`src/rtl/inst_seq_pkg.sv`:
```
// inst_seq_pkg: shared types and constants for the instruction sequencer.
//   state_t    : sequencer state encoding
//   Q1..Q4     : q_phase values within one four-clock instruction cycle
//   OP_* / INST_* : opcode match fields and full-word instructions
//   is_branch / is_skip_op / uses_imm : opcode class decoders on the IR word
package inst_seq_pkg;

  typedef enum logic [1:0] {
    ST_STARTUP = 2'd0,
    ST_EXEC    = 2'd1,
    ST_FLUSH   = 2'd2,
    ST_SLEEP   = 2'd3
  } state_t;

  localparam logic [1:0] Q1 = 2'd0;
  localparam logic [1:0] Q2 = 2'd1;
  localparam logic [1:0] Q3 = 2'd2;
  localparam logic [1:0] Q4 = 2'd3;

  // Match fields, compared against the top bits of the instruction word
  localparam logic [2:0]  OP_GOTO   = 3'b101;     // inst[11:9]
  localparam logic [3:0]  OP_CALL   = 4'b1001;    // inst[11:8]
  localparam logic [3:0]  OP_RETLW  = 4'b1000;    // inst[11:8]
  localparam logic [1:0]  OP_LIT    = 2'b11;      // inst[11:10]
  localparam logic [3:0]  OP_BTFSC  = 4'b0110;    // inst[11:8]
  localparam logic [3:0]  OP_BTFSS  = 4'b0111;    // inst[11:8]
  localparam logic [5:0]  OP_DECFSZ = 6'b001011;  // inst[11:6]
  localparam logic [5:0]  OP_INCFSZ = 6'b001111;  // inst[11:6]
  localparam logic [11:0] INST_SLEEP = 12'h003;
  localparam logic [11:0] INST_NOP   = 12'h000;

  // Instructions that redirect the PC and make the prefetched word stale
  function automatic logic is_branch(input logic [11:0] inst);
    return (inst[11:9] == OP_GOTO) || (inst[11:8] == OP_CALL) ||
           (inst[11:8] == OP_RETLW);
  endfunction

  function automatic logic is_skip_op(input logic [11:0] inst);
    return (inst[11:8] == OP_BTFSC) || (inst[11:8] == OP_BTFSS) ||
           (inst[11:6] == OP_DECFSZ) || (inst[11:6] == OP_INCFSZ);
  endfunction

  // Instructions whose literal field is driven onto the immediate bus
  function automatic logic uses_imm(input logic [11:0] inst);
    return (inst[11:8] == OP_RETLW) || (inst[11:8] == OP_CALL) ||
           (inst[11:10] == OP_LIT);
  endfunction

endpackage

```
`src/rtl/inst_seq_ctrl_if.sv`:
```
// inst_seq_ctrl_if: bundle between the core datapath and the sequencer.
//   inst, skip_cond, wake     : core -> sequencer
//   q_phase, pc_inc, pc_load, imm_oe, ir_skip, ir_hold, sleeping : sequencer -> core
// Modports: master = core datapath side, slave = sequencer side.
interface inst_seq_ctrl_if;

  logic [11:0] inst;
  logic        skip_cond;
  logic        wake;
  logic [1:0]  q_phase;
  logic        pc_inc;
  logic        pc_load;
  logic        imm_oe;
  logic        ir_skip;
  logic        ir_hold;
  logic        sleeping;

  modport master (
    output inst, skip_cond, wake,
    input  q_phase, pc_inc, pc_load, imm_oe, ir_skip, ir_hold, sleeping
  );

  modport slave (
    input  inst, skip_cond, wake,
    output q_phase, pc_inc, pc_load, imm_oe, ir_skip, ir_hold, sleeping
  );

endinterface

```
`src/rtl/inst_seq_ctrl_q_phase_gen.sv`:
```
// q_phase_gen: free-running 2-bit Q-phase counter (Q1..Q4).
//   clock   : rising-edge clock
//   reset   : asynchronous, active-high; forces Q1
//   hold    : freezes the phase while high
//   q_phase : current phase
module q_phase_gen
  import inst_seq_pkg::*;
(
  input  logic       clock,
  input  logic       reset,
  input  logic       hold,
  output logic [1:0] q_phase
);

  always_ff @(posedge clock or posedge reset) begin
    if (reset) begin
      q_phase <= Q1;
    end else if (!hold) begin
      q_phase <= q_phase + 2'd1;
    end
  end

endmodule

```
`src/rtl/inst_seq_ctrl.sv`:
```
// inst_seq_ctrl: four-phase instruction sequencer for a 12-bit core.
// Generates the per-phase PC/IR strobes, flushes the prefetched word after
// branches and taken skips, and forces NOPs for STARTUP_CYCLES cycles out of
// reset.
//   clock : rising-edge clock
//   reset : asynchronous, active-high
//   bus   : inst_seq_ctrl_if.slave (inst, skip_cond, wake in;
//           q_phase, pc_inc, pc_load, imm_oe, ir_skip, ir_hold, sleeping out)
// Parameter STARTUP_CYCLES: instruction cycles of forced NOP after reset.
// Build macro INST_SEQ_CTRL_SLEEP_EN: enables the SLEEP instruction and the
// wake path; when undefined SLEEP decodes as NOP and sleeping is tied low.
//
// state   | meaning
// --------+-------------------------------------------------------------
// STARTUP | post-reset cycles; IR flushed to NOP at every Q4
// EXEC    | normal decode of the IR contents
// FLUSH   | executes the NOP that replaced a stale prefetch; no decode
// SLEEP   | phase frozen at Q1, strobes idle, waiting for wake
module inst_seq_ctrl
  import inst_seq_pkg::*;
#(
  parameter int STARTUP_CYCLES = 1
) (
  input  logic           clock,
  input  logic           reset,
  inst_seq_ctrl_if.slave bus
);

  localparam int CNT_W = (STARTUP_CYCLES > 1) ? $clog2(STARTUP_CYCLES) : 1;
  localparam logic [CNT_W-1:0] CNT_LAST =
    CNT_W'((STARTUP_CYCLES > 0) ? STARTUP_CYCLES - 1 : 0);

  state_t           state_q, next_state;
  logic [CNT_W-1:0] start_cnt_q, start_cnt_d;
  logic             skip_q;
  logic [1:0]       q_phase;
  logic             phase_hold;
  logic             pc_inc, pc_load, imm_oe, ir_skip, ir_hold, sleep_o;

  q_phase_gen u_q_phase_gen (
    .clock   (clock),
    .reset   (reset),
    .hold    (phase_hold),
    .q_phase (q_phase)
  );

  always_ff @(posedge clock or posedge reset) begin
    if (reset) begin
      state_q     <= ST_STARTUP;
      start_cnt_q <= '0;
      skip_q      <= 1'b0;
    end else begin
      state_q     <= next_state;
      start_cnt_q <= start_cnt_d;
      // skip_cond is only valid at Q3; keep that sample for the Q4 decision
      if (q_phase == Q3) begin
        skip_q <= bus.skip_cond;
      end
    end
  end

  always_comb begin
    next_state  = state_q;
    start_cnt_d = start_cnt_q;
    pc_inc      = 1'b0;
    pc_load     = 1'b0;
    imm_oe      = 1'b0;
    ir_skip     = 1'b0;
    ir_hold     = (q_phase != Q4);
    sleep_o     = 1'b0;
    phase_hold  = 1'b0;

    case (state_q)
      ST_STARTUP: begin
        if (q_phase == Q4) begin
          ir_skip = 1'b1;
          if (start_cnt_q == CNT_LAST) begin
            next_state = ST_EXEC;
          end else begin
            start_cnt_d = start_cnt_q + 1'b1;
          end
        end
      end

      ST_EXEC: begin
        pc_inc = (q_phase == Q1);
        imm_oe = ((q_phase == Q2) || (q_phase == Q3)) && uses_imm(bus.inst);
        if (q_phase == Q4) begin
          if (is_branch(bus.inst)) begin
            pc_load    = 1'b1;
            ir_skip    = 1'b1;
            next_state = ST_FLUSH;
          end else if (is_skip_op(bus.inst) && skip_q) begin
            ir_skip    = 1'b1;
            next_state = ST_FLUSH;
          end
`ifdef INST_SEQ_CTRL_SLEEP_EN
          else if (bus.inst == INST_SLEEP) begin
            next_state = ST_SLEEP;
          end
`endif
        end
      end

      ST_FLUSH: begin
        // The slot holds a NOP: advance the PC, never decode
        pc_inc = (q_phase == Q1);
        if (q_phase == Q4) begin
          next_state = ST_EXEC;
        end
      end

`ifdef INST_SEQ_CTRL_SLEEP_EN
      ST_SLEEP: begin
        // Phase stays at Q1 so the wake edge lands directly on EXEC Q1
        ir_hold    = 1'b1;
        sleep_o    = 1'b1;
        phase_hold = 1'b1;
        if (bus.wake) begin
          next_state = ST_EXEC;
        end
      end
`endif

      default: begin
        next_state = ST_STARTUP;
      end
    endcase
  end

  assign bus.q_phase = q_phase;
  assign bus.pc_inc  = pc_inc;
  assign bus.pc_load = pc_load;
  assign bus.imm_oe  = imm_oe;
  assign bus.ir_skip = ir_skip;
  assign bus.ir_hold = ir_hold;

`ifdef INST_SEQ_CTRL_SLEEP_EN
  assign bus.sleeping = sleep_o;
`else
  // Without the sleep feature wake and the low opcode bits have no consumer
  logic unused_sleep_inputs;
  assign unused_sleep_inputs = ^{bus.wake, bus.inst[5:0], sleep_o};
  assign bus.sleeping        = 1'b0;
`endif

endmodule

```
`src/flat_wrapper.sv`:
```
// flat-port wrapper written by rule: the top's interface ports become plain ports
module inst_seq_ctrl_flat import inst_seq_pkg::*;
#(
  parameter int STARTUP_CYCLES = 1
)
  (clock, reset, bus_inst, bus_skip_cond, bus_wake, bus_q_phase, bus_pc_inc, bus_pc_load, bus_imm_oe, bus_ir_skip, bus_ir_hold, bus_sleeping);
  inst_seq_ctrl_if bus_i ();
  input  logic clock;
  input  logic reset;
  input wire logic [$bits(bus_i.inst)-1:0] bus_inst;
  input wire logic [$bits(bus_i.skip_cond)-1:0] bus_skip_cond;
  input wire logic [$bits(bus_i.wake)-1:0] bus_wake;
  output wire logic [$bits(bus_i.q_phase)-1:0] bus_q_phase;
  output wire logic [$bits(bus_i.pc_inc)-1:0] bus_pc_inc;
  output wire logic [$bits(bus_i.pc_load)-1:0] bus_pc_load;
  output wire logic [$bits(bus_i.imm_oe)-1:0] bus_imm_oe;
  output wire logic [$bits(bus_i.ir_skip)-1:0] bus_ir_skip;
  output wire logic [$bits(bus_i.ir_hold)-1:0] bus_ir_hold;
  output wire logic [$bits(bus_i.sleeping)-1:0] bus_sleeping;
  assign bus_i.inst = bus_inst;
  assign bus_i.skip_cond = bus_skip_cond;
  assign bus_i.wake = bus_wake;
  assign bus_q_phase = bus_i.q_phase;
  assign bus_pc_inc = bus_i.pc_inc;
  assign bus_pc_load = bus_i.pc_load;
  assign bus_imm_oe = bus_i.imm_oe;
  assign bus_ir_skip = bus_i.ir_skip;
  assign bus_ir_hold = bus_i.ir_hold;
  assign bus_sleeping = bus_i.sleeping;
  inst_seq_ctrl #(.STARTUP_CYCLES(STARTUP_CYCLES)) u_core (.clock(clock), .reset(reset), .bus(bus_i));
endmodule
```
`config.mk`:
```
export PLATFORM = ihp-sg13g2
export DESIGN_NAME = inst_seq_ctrl_flat
export DESIGN_NICKNAME = d
export VERILOG_FILES = /design/src/rtl/inst_seq_pkg.sv /design/src/rtl/inst_seq_ctrl_if.sv /design/src/rtl/inst_seq_ctrl_q_phase_gen.sv /design/src/rtl/inst_seq_ctrl.sv /design/src/flat_wrapper.sv
export SDC_FILE = /design/constraint.sdc
export NUM_CORES = 1
export LEC_CHECK = 0
export BUFFER_PORTS_ARGS = -buffer_cell sg13g2_buf_2
export CORE_AREA = 18 18 81 84
export DETAILED_ROUTE_END_ITERATION = 10
export DIE_AREA = 0 0 99 102
export GPL_ROUTABILITY_DRIVEN = 0
export GPL_TIMING_DRIVEN = 0
export PLACE_DENSITY_LB_ADDON = 0.05
export SKIP_CTS_REPAIR_TIMING = 1
export SLEW_MARGIN = 0
export SYNTH_ARGS = -nofsm -noshare
export SYNTH_HDL_FRONTEND = slang
export SYNTH_SLANG_ARGS = --single-unit
```
`constraint.sdc`:
```
create_clock -name clock -period 1.3 [get_ports clock]
set_input_delay 0.065 -clock clock [delete_from_list [all_inputs] [get_ports clock]]
set_output_delay 0.065 -clock clock [all_outputs]
set_load 0.03 [all_outputs]
```
==> results of run 1 <==
==> flip-flops by register name, indices dropped and copies added, names as in the netlist <==
name and count:
u_core.skip_q 1, u_core.state_q 2, u_core.u_q_phase_gen.q_phase 2
==> per-layer routing <==
metal	track usage	vias to the layer above
Metal1	-	151
Metal2	0.0390	114
Metal3	0.0360	2
Metal4	0	0
Metal5	0	-
==> power groups by stage <==
stage / Sequential (mW) / Clock, mW / Combinational [mW]
finish: 0.244 / 0.0880 / 0.0795
global route: 0.246 / 0.0977 / 0.0899
floorplan: 0.243 / 0 / 0.0584
global placement: 0.248 / 0 / 0.0846
detailed placement: 0.246 / 0 / 0.0799
CTS: 0.244 / 0.0900 / 0.0807
==> final timing paths <==
path | end | startpoint | slack, ps | cells past startpoint
max in group asynchronous | u_core.state_q[1]$_DFFE_PP0P_ | reset | 1040 | 2
max | bus_ir_skip | u_core.u_q_phase_gen.q_phase[0]$_DFF_PP0_ | 380 | 4
max reg2reg | u_core.state_q[0]$_DFFE_PP0P_ | u_core.u_q_phase_gen.q_phase[0]$_DFF_PP0_ | 590 | 3
min | u_core.skip_q$_DFFE_PP0P_ | bus_skip_cond | 110 | 2
min in group asynchronous | u_core.u_q_phase_gen.q_phase[1]$_DFF_PP0_ | reset | 230 | 2
min reg2reg | u_core.skip_q$_DFFE_PP0P_ | u_core.skip_q$_DFFE_PP0P_ | 330 | 1
==> cell families after synthesis <==
family | count (synthesis) | synth area share
and+or+nand+nor | 15 | 0.267
AOI/OAI and AO/OA | 7 | 0.125
DFF | 5 | 0.456
buffers and inverters | 4 | 0.0439
muxes | 2 | 0.0676
xor gates and xnor gates | 1 | 0.0270
other | 1 | 0.0135
==> placed cells by master, fill, tap and decap left out <==
master and count:
o21ai_1 3, xor2_1 1, a21oi_1 3, or2_2 1, nand2_2 1, and2_1 1
nor2b_1 2, mux2_1 2, dfrbpq_1 5, a21o_1 1, buf_1 1, nor2_1 2
nand3b_1 2, buf_2 17, inv_1 4, nor3_1 1, tielo 1, nand2b_1 3
or2_1 2
==> layout make-up <==
cell class | instances | area (um^2) | share of cell area
Clock inverter | 1 | 5.44 | 0.00781
Buffer | 1 | 7.26 | 0.0104
Inverter | 3 | 16.3 | 0.0234
Timing Repair Buffer | 14 | 127 | 0.182
Tie cell | 1 | 7.26 | 0.0104
Sequential cell | 5 | 245 | 0.352
Clock buffer | 3 | 27.2 | 0.0391
Multi-Input combinational cell | 25 | 261 | 0.375
==> per-stage QoR <==
step | power, mW | area, um^2
final | 0.411 | 697
after detailed placement | 0.326 | 664
after global placement | 0.333 | 664
after floorplan | 0.301 | 537
after global routing | 0.434 | 697
after CTS | 0.415 | 697
==> worst max-delay path, cell delays in order (launching register included) <==
cell	delay [ps]
dfrbpq_1	250
nand2_2	140
or2_1	130
a21oi_1	70
buf_2	130
==> Yosys cell counts (all sizes together) <==
| library cell | instances |
|---|---|
| and2 | 1 |
| nand3b | 2 |
| buf | 1 |
| a21o | 1 |
| nand2b | 3 |
| mux2 | 2 |
| nand2 | 1 |
| or2 | 3 |
| tielo | 1 |
| nor2 | 2 |
| dfrbpq | 5 |
| a21oi | 3 |
| nor3 | 1 |
| xor2 | 1 |
| inv | 3 |
| o21ai | 3 |
| nor2b | 2 |
==> results.md, run 1 <==
* Status: completed
* Die W at 99 um
* Yosys warnings at 1
* Layout Cells excl Fill at 53
* Initial DRT Pass Iterations at 2
* First-pass GRT wire length at 1930 um
* Leak at 207 nW
* RSZ-0062 raised after global routing: false
* Antenna-violating nets left at 0
* Sum Neg Setup Slack at 0 ps
* Mean Syn Cell Area at 15.3 um^2
* DR WL/cell at 24.5 um
* Psw at 0.0925 mW
* Flop pwr share at 0.593
* Worst EP required at 1240 ps
* Clock Latency Late Sink at 140 ps
* Mapped Area at 537 um^2
* Sequential share of the synthesized area at 0.456
* CP max FO at 6
* Combinational fraction of design power at 0.193
* CTS Sinks at 5
* Startpoint types: flop
* CP endpoint kind: output pin
* Data arrival, critical path at 850 ps
* CORE AREA at 4010 um^2
* Port Buf Inserts at 14
* Seq cells post-synth at 5
* Tap Cells at 0
* Clock tree buffer depth at 2
* Final worst slack at 383 ps
* Min Tclk post-route at 917 ps
* Pwr dens at 590 nW/um^2
* DP HPWL at 1090 um
* Via count at 267
* Diodes inserted at 0
* Clock slew at reported path FFs at 40 ps
* Final hold vios at 0
* Worst hold slack at 111 ps
* Largest net degree at the start of global routing at 7
* Syn Nets at 51
* Net Sw Frac at 0.225
* Yosys top cell area share at 0.456
* Final net count at 70
* Synth area leaders: dfrbpq_1, mux2_1, a21oi_1, nand2b_1, o21ai_1
* Cts bufs inserted at 3
* Root Buffer: buf_2
* Area Growth Syn to Fin at 29.7%
* # DRC at 0
* Top layer in use: Metal4
* Worst Hold Class: in -> reg
* Fin util at 0.174
* Tcrit/Tclk final at 0.705
* Max-fanout violation count at 0
* Post-Place Setup Slack at 528 ps
* Rel. slew slack at 0.941
* Slew Viols, Final at 0
* Drt via density at 5.04
* Clock Skew at 1.24 ps
* Metal4 wire len at 2 um
* Wire length on Metal2 at 630 um
* FILL cells at 305
* Die height at 102 um
* Fmax at 1.09 GHz
* Slew @ Worst Pin at 148 ps
* Cell taking the most area after synthesis: dfrbpq_1
* GRT overflow at 0
* Initial Util at 0.134
* Final WL at 1300 um
* Placed Cells at 49
* I/O pin cnt at 24
* Yosys cell types at 18
* Max Cap Viol at 0
* Critical path class: reg -> out
* Row count at 17
* H-tree depth at 1
* Clock power share at 0.214
* Die Area at 10100 um^2
* P_int at 0.318 mW
* Vias in the first global route at 311
* Share of layout cells above drive strength 1 at 0.358
* Post-Synthesis Cells at 35
* Overall routing resource usage at 0.0188
* CTS tree: done
* Initial antenna violation count at 0
* 1st-iter DRT viols at 8
* Final Setup Violations at 0
* Metal3 routed WL at 662 um
* Max VDD drop at 1.54 mV
No activity file was read; power rests on OpenSTA's default activity.
==> run 2, diff against run 1 <==
==> constraint.sdc (replaced) <==
create_clock -name clock -period 0.8 [get_ports clock]
set_input_delay 0.04 -clock clock [delete_from_list [all_inputs] [get_ports clock]]
set_output_delay 0.04 -clock clock [all_outputs]
set_load 0.03 [all_outputs]
==> run 2 against run 1 <==
Against the previous run:
- the flow now finishes with violations (setup timing)
- via count grew 12%
- sequential share of layout area fell by 2.9 points
- clock-buffer cell count did not move
- clock skew about the same
- global-route usage up 0.17 points
- sequential cell count stayed put
- clock power is 63% higher
- critical path depth unchanged
- largest cell class unchanged
- cell count is 9.4% higher
- non-clock buffer count grew 5
- first-iteration DRC count down 88%
- utilization increased by 2.0 points
- critical endpoint is now bus_imm_oe
==> results.md, run 2 (synthesized netlist as in run 1, its figures left out) <==
* Critical path class: reg -> out
* Initial DRT Pass Iterations at 4 (+2)
* First-pass GRT wire length at 2090 um (+8.2%)
* Rel. slew slack at 0.941 (about the same)
* Max-fanout violation count at 0 (unchanged)
* Pwr dens at 884 nW/um^2 (+50%)
* RSZ-0062 raised after global routing: true
* I/O pin cnt at 24 (unchanged)
* Top flop regs: u_core.state_q x2, u_core.u_q_phase_gen.q_phase x2, u_core.skip_q x1
* FILL cells at 299 (-2.0%)
* Status: finished, violations left
* Fin util at 0.194 (+0.0199)
* Clock Skew at 0.976 ps (-0.262 ps)
* Worst path max stage delay at 220 ps (-30 ps)
* # DRC at 0 (unchanged)
* Drt via density at 5.16 (+2.3%)
* Clock Latency Late Sink at 140 ps (about the same)
* Final hold vios at 0 (unchanged)
* Min Tclk post-route at 825 ps
* Cts bufs inserted at 3 (unchanged)
* Tcrit/Tclk final at 1.03
* FF-to-FF End: u_core.state_q[0]$_DFFE_PP0P_
* CTS tree: done
* CP endpoint kind: output pin
* GRT overflow at 0 (unchanged)
* Die Area at 10100 um^2 (unchanged)
* Data arrival, critical path at 780 ps (-70 ps)
* Antenna-violating nets left at 0 (unchanged)
* Initial Util at 0.134 (unchanged)
* Slew Viols, Final at 0 (unchanged)
* Port Buf Inserts at 14 (unchanged)
* Worst flop-to-flop path startpoint: u_core.u_q_phase_gen.q_phase[0]$_DFF_PP0_
* Clock tree buffer depth at 2 (unchanged)
* Total power at 0.687 mW (+67%)
* Cell depth of the worst hold path at 2 (unchanged)
* Worst Reg2Reg Path Length in Cells at 4 (+1)
* Die height at 102 um (unchanged)
* Startpoint types: flop
* 1st-iter DRT viols at 1 (-7)
* CP max FO at 6 (unchanged)
* Worst Hold Launch: bus_skip_cond
* Hold Path End: u_core.skip_q$_DFFE_PP0P_
* Worst Hold Class: in -> reg
* Sum Neg Setup Slack at -45.7 ps (-45.7 ps)
* Commonest non-fill, non-tap cell in the layout: buf_2
* Multi-input logic area at 279 um^2 (+6.9%)
* Overall routing resource usage at 0.0204 (+0.00167)
* Clock slew at reported path FFs at 40 ps (about the same)
* Final worst slack at -24.8 ps (-408 ps)
* CORE AREA at 4010 um^2 (unchanged)
* Root Buffer: buf_2
* Via count at 299 (+12%)
* Finished Cell Area at 777 um^2 (+11%)
* DR WL/cell at 24.4 um (-0.16%)
* Vias in the first global route at 306 (-1.6%)
* Initial antenna violation count at 0 (unchanged)
* Slew @ Worst Pin at 148 ps (-0.173 ps)
* Worst path buffer plus inverter count at 1 (unchanged)
* Area Growth Syn to Fin at 44.6%
* Diodes inserted at 0 (unchanged)
* Fmax at 1.21 GHz
* Share of layout cells above drive strength 1 at 0.431 (+0.0725)
* Register Area at 250 um^2 (+2.2%)
* Final net count at 75 (+7.1%)
* Leak at 204 nW (-1.6%)
* Largest net degree at the start of global routing at 7 (unchanged)
* R2R setup slack at 50 ps (-540 ps)
* Final Setup Violations at 2 (+2)
* CP max-delay cell: dfrbpq_2
* Tap Cells at 0 (unchanged)
* Violated checks: setup timing
* Max VDD drop at 3.52 mV (+130%)
* Die W at 99 um (unchanged)
* Row count at 17 (unchanged)
* Max Cap Viol at 0 (unchanged)
* Worst EP required at 760 ps (-480 ps)
* Commonest non-fill, non-tap cells in the layout: buf_2, buf_1, inv_1
* H-tree depth at 1 (unchanged)
* Critical path, cell by cell: xor2_1, o21ai_1, nor2_1, buf_2
* DP Area at 680 um^2 (+2.5%)
* Top delay family on crit path: flip-flops
* DP HPWL at 1170 um (+6.9%)
* Final WL at 1420 um (+9.3%)
* CTS Sinks at 5 (unchanged)
run 2: cell types whose count changed in the layout (fill, tap and decap cells not counted), sizes merged:
cell / previous run / this run
buf: 18 / 23
run 2: worst max-delay path by stage:
stage                                                   start                            end  slack [ps]  cells after the start
finish              u_core.u_q_phase_gen.q_phase[0]$_DFF_PP0_                     bus_imm_oe         -20                      4
global route        u_core.u_q_phase_gen.q_phase[0]$_DFF_PP0_                     bus_imm_oe        -100                      4
floorplan           u_core.u_q_phase_gen.q_phase[0]$_DFF_PP0_  u_core.state_q[0]$_DFFE_PP0P_          60                      3
global placement                    u_core.skip_q$_DFFE_PP0P_  u_core.state_q[1]$_DFFE_PP0P_          90                      3
CTS                 u_core.u_q_phase_gen.q_phase[0]$_DFF_PP0_                    bus_ir_skip         -60                      4
detailed placement                  u_core.skip_q$_DFFE_PP0P_  u_core.state_q[1]$_DFFE_PP0P_          80                      3
run 2: per-layer routing:
layer   GRT usage  up-vias  wire length [um]
Metal1          -      163                 -
Metal2     0.0456      134               713
Metal3     0.0368        2               699
Metal4          0        0                 2
Metal5          0        -                 0
run 2: power breakdown:
group / total (mW) / switching, mW / internal [mW]
combinational: 0.139 / 0.0750 / 0.0644
clock: 0.143 / 0.0658 / 0.0773
sequential: 0.404 / 0.0215 / 0.383
run 2: stage by stage:
step / std cells / hold WS (ps) / worst slack (ps)
2_1_floorplan: 35 / 131 / 55.8
4_1_cts: 53 / 83.0 / -59.7
3_3_place_gp: 49 / 233 / 94.6
6_report: 58 / 84.7 / -24.8
5_1_grt: 58 / 85.7 / -103
3_5_place_dp: 49 / 231 / 80.0
run 2: final cells by class:
class,count,area share
timing repair buffer,19,0.236
buffer,1,0.00935
multi-input combinational,25,0.360
clock buffer,3,0.0350
clock inverter,1,0.00701
sequential,5,0.322
tie,1,0.00935
inverter,3,0.0210
run 2: worst register-to-register path: stages (launching register included):
cell,delay (ps)
dfrbpq_2,210
nand2_2,50
buf_1,120
mux2_1,190
o21ai_1,50
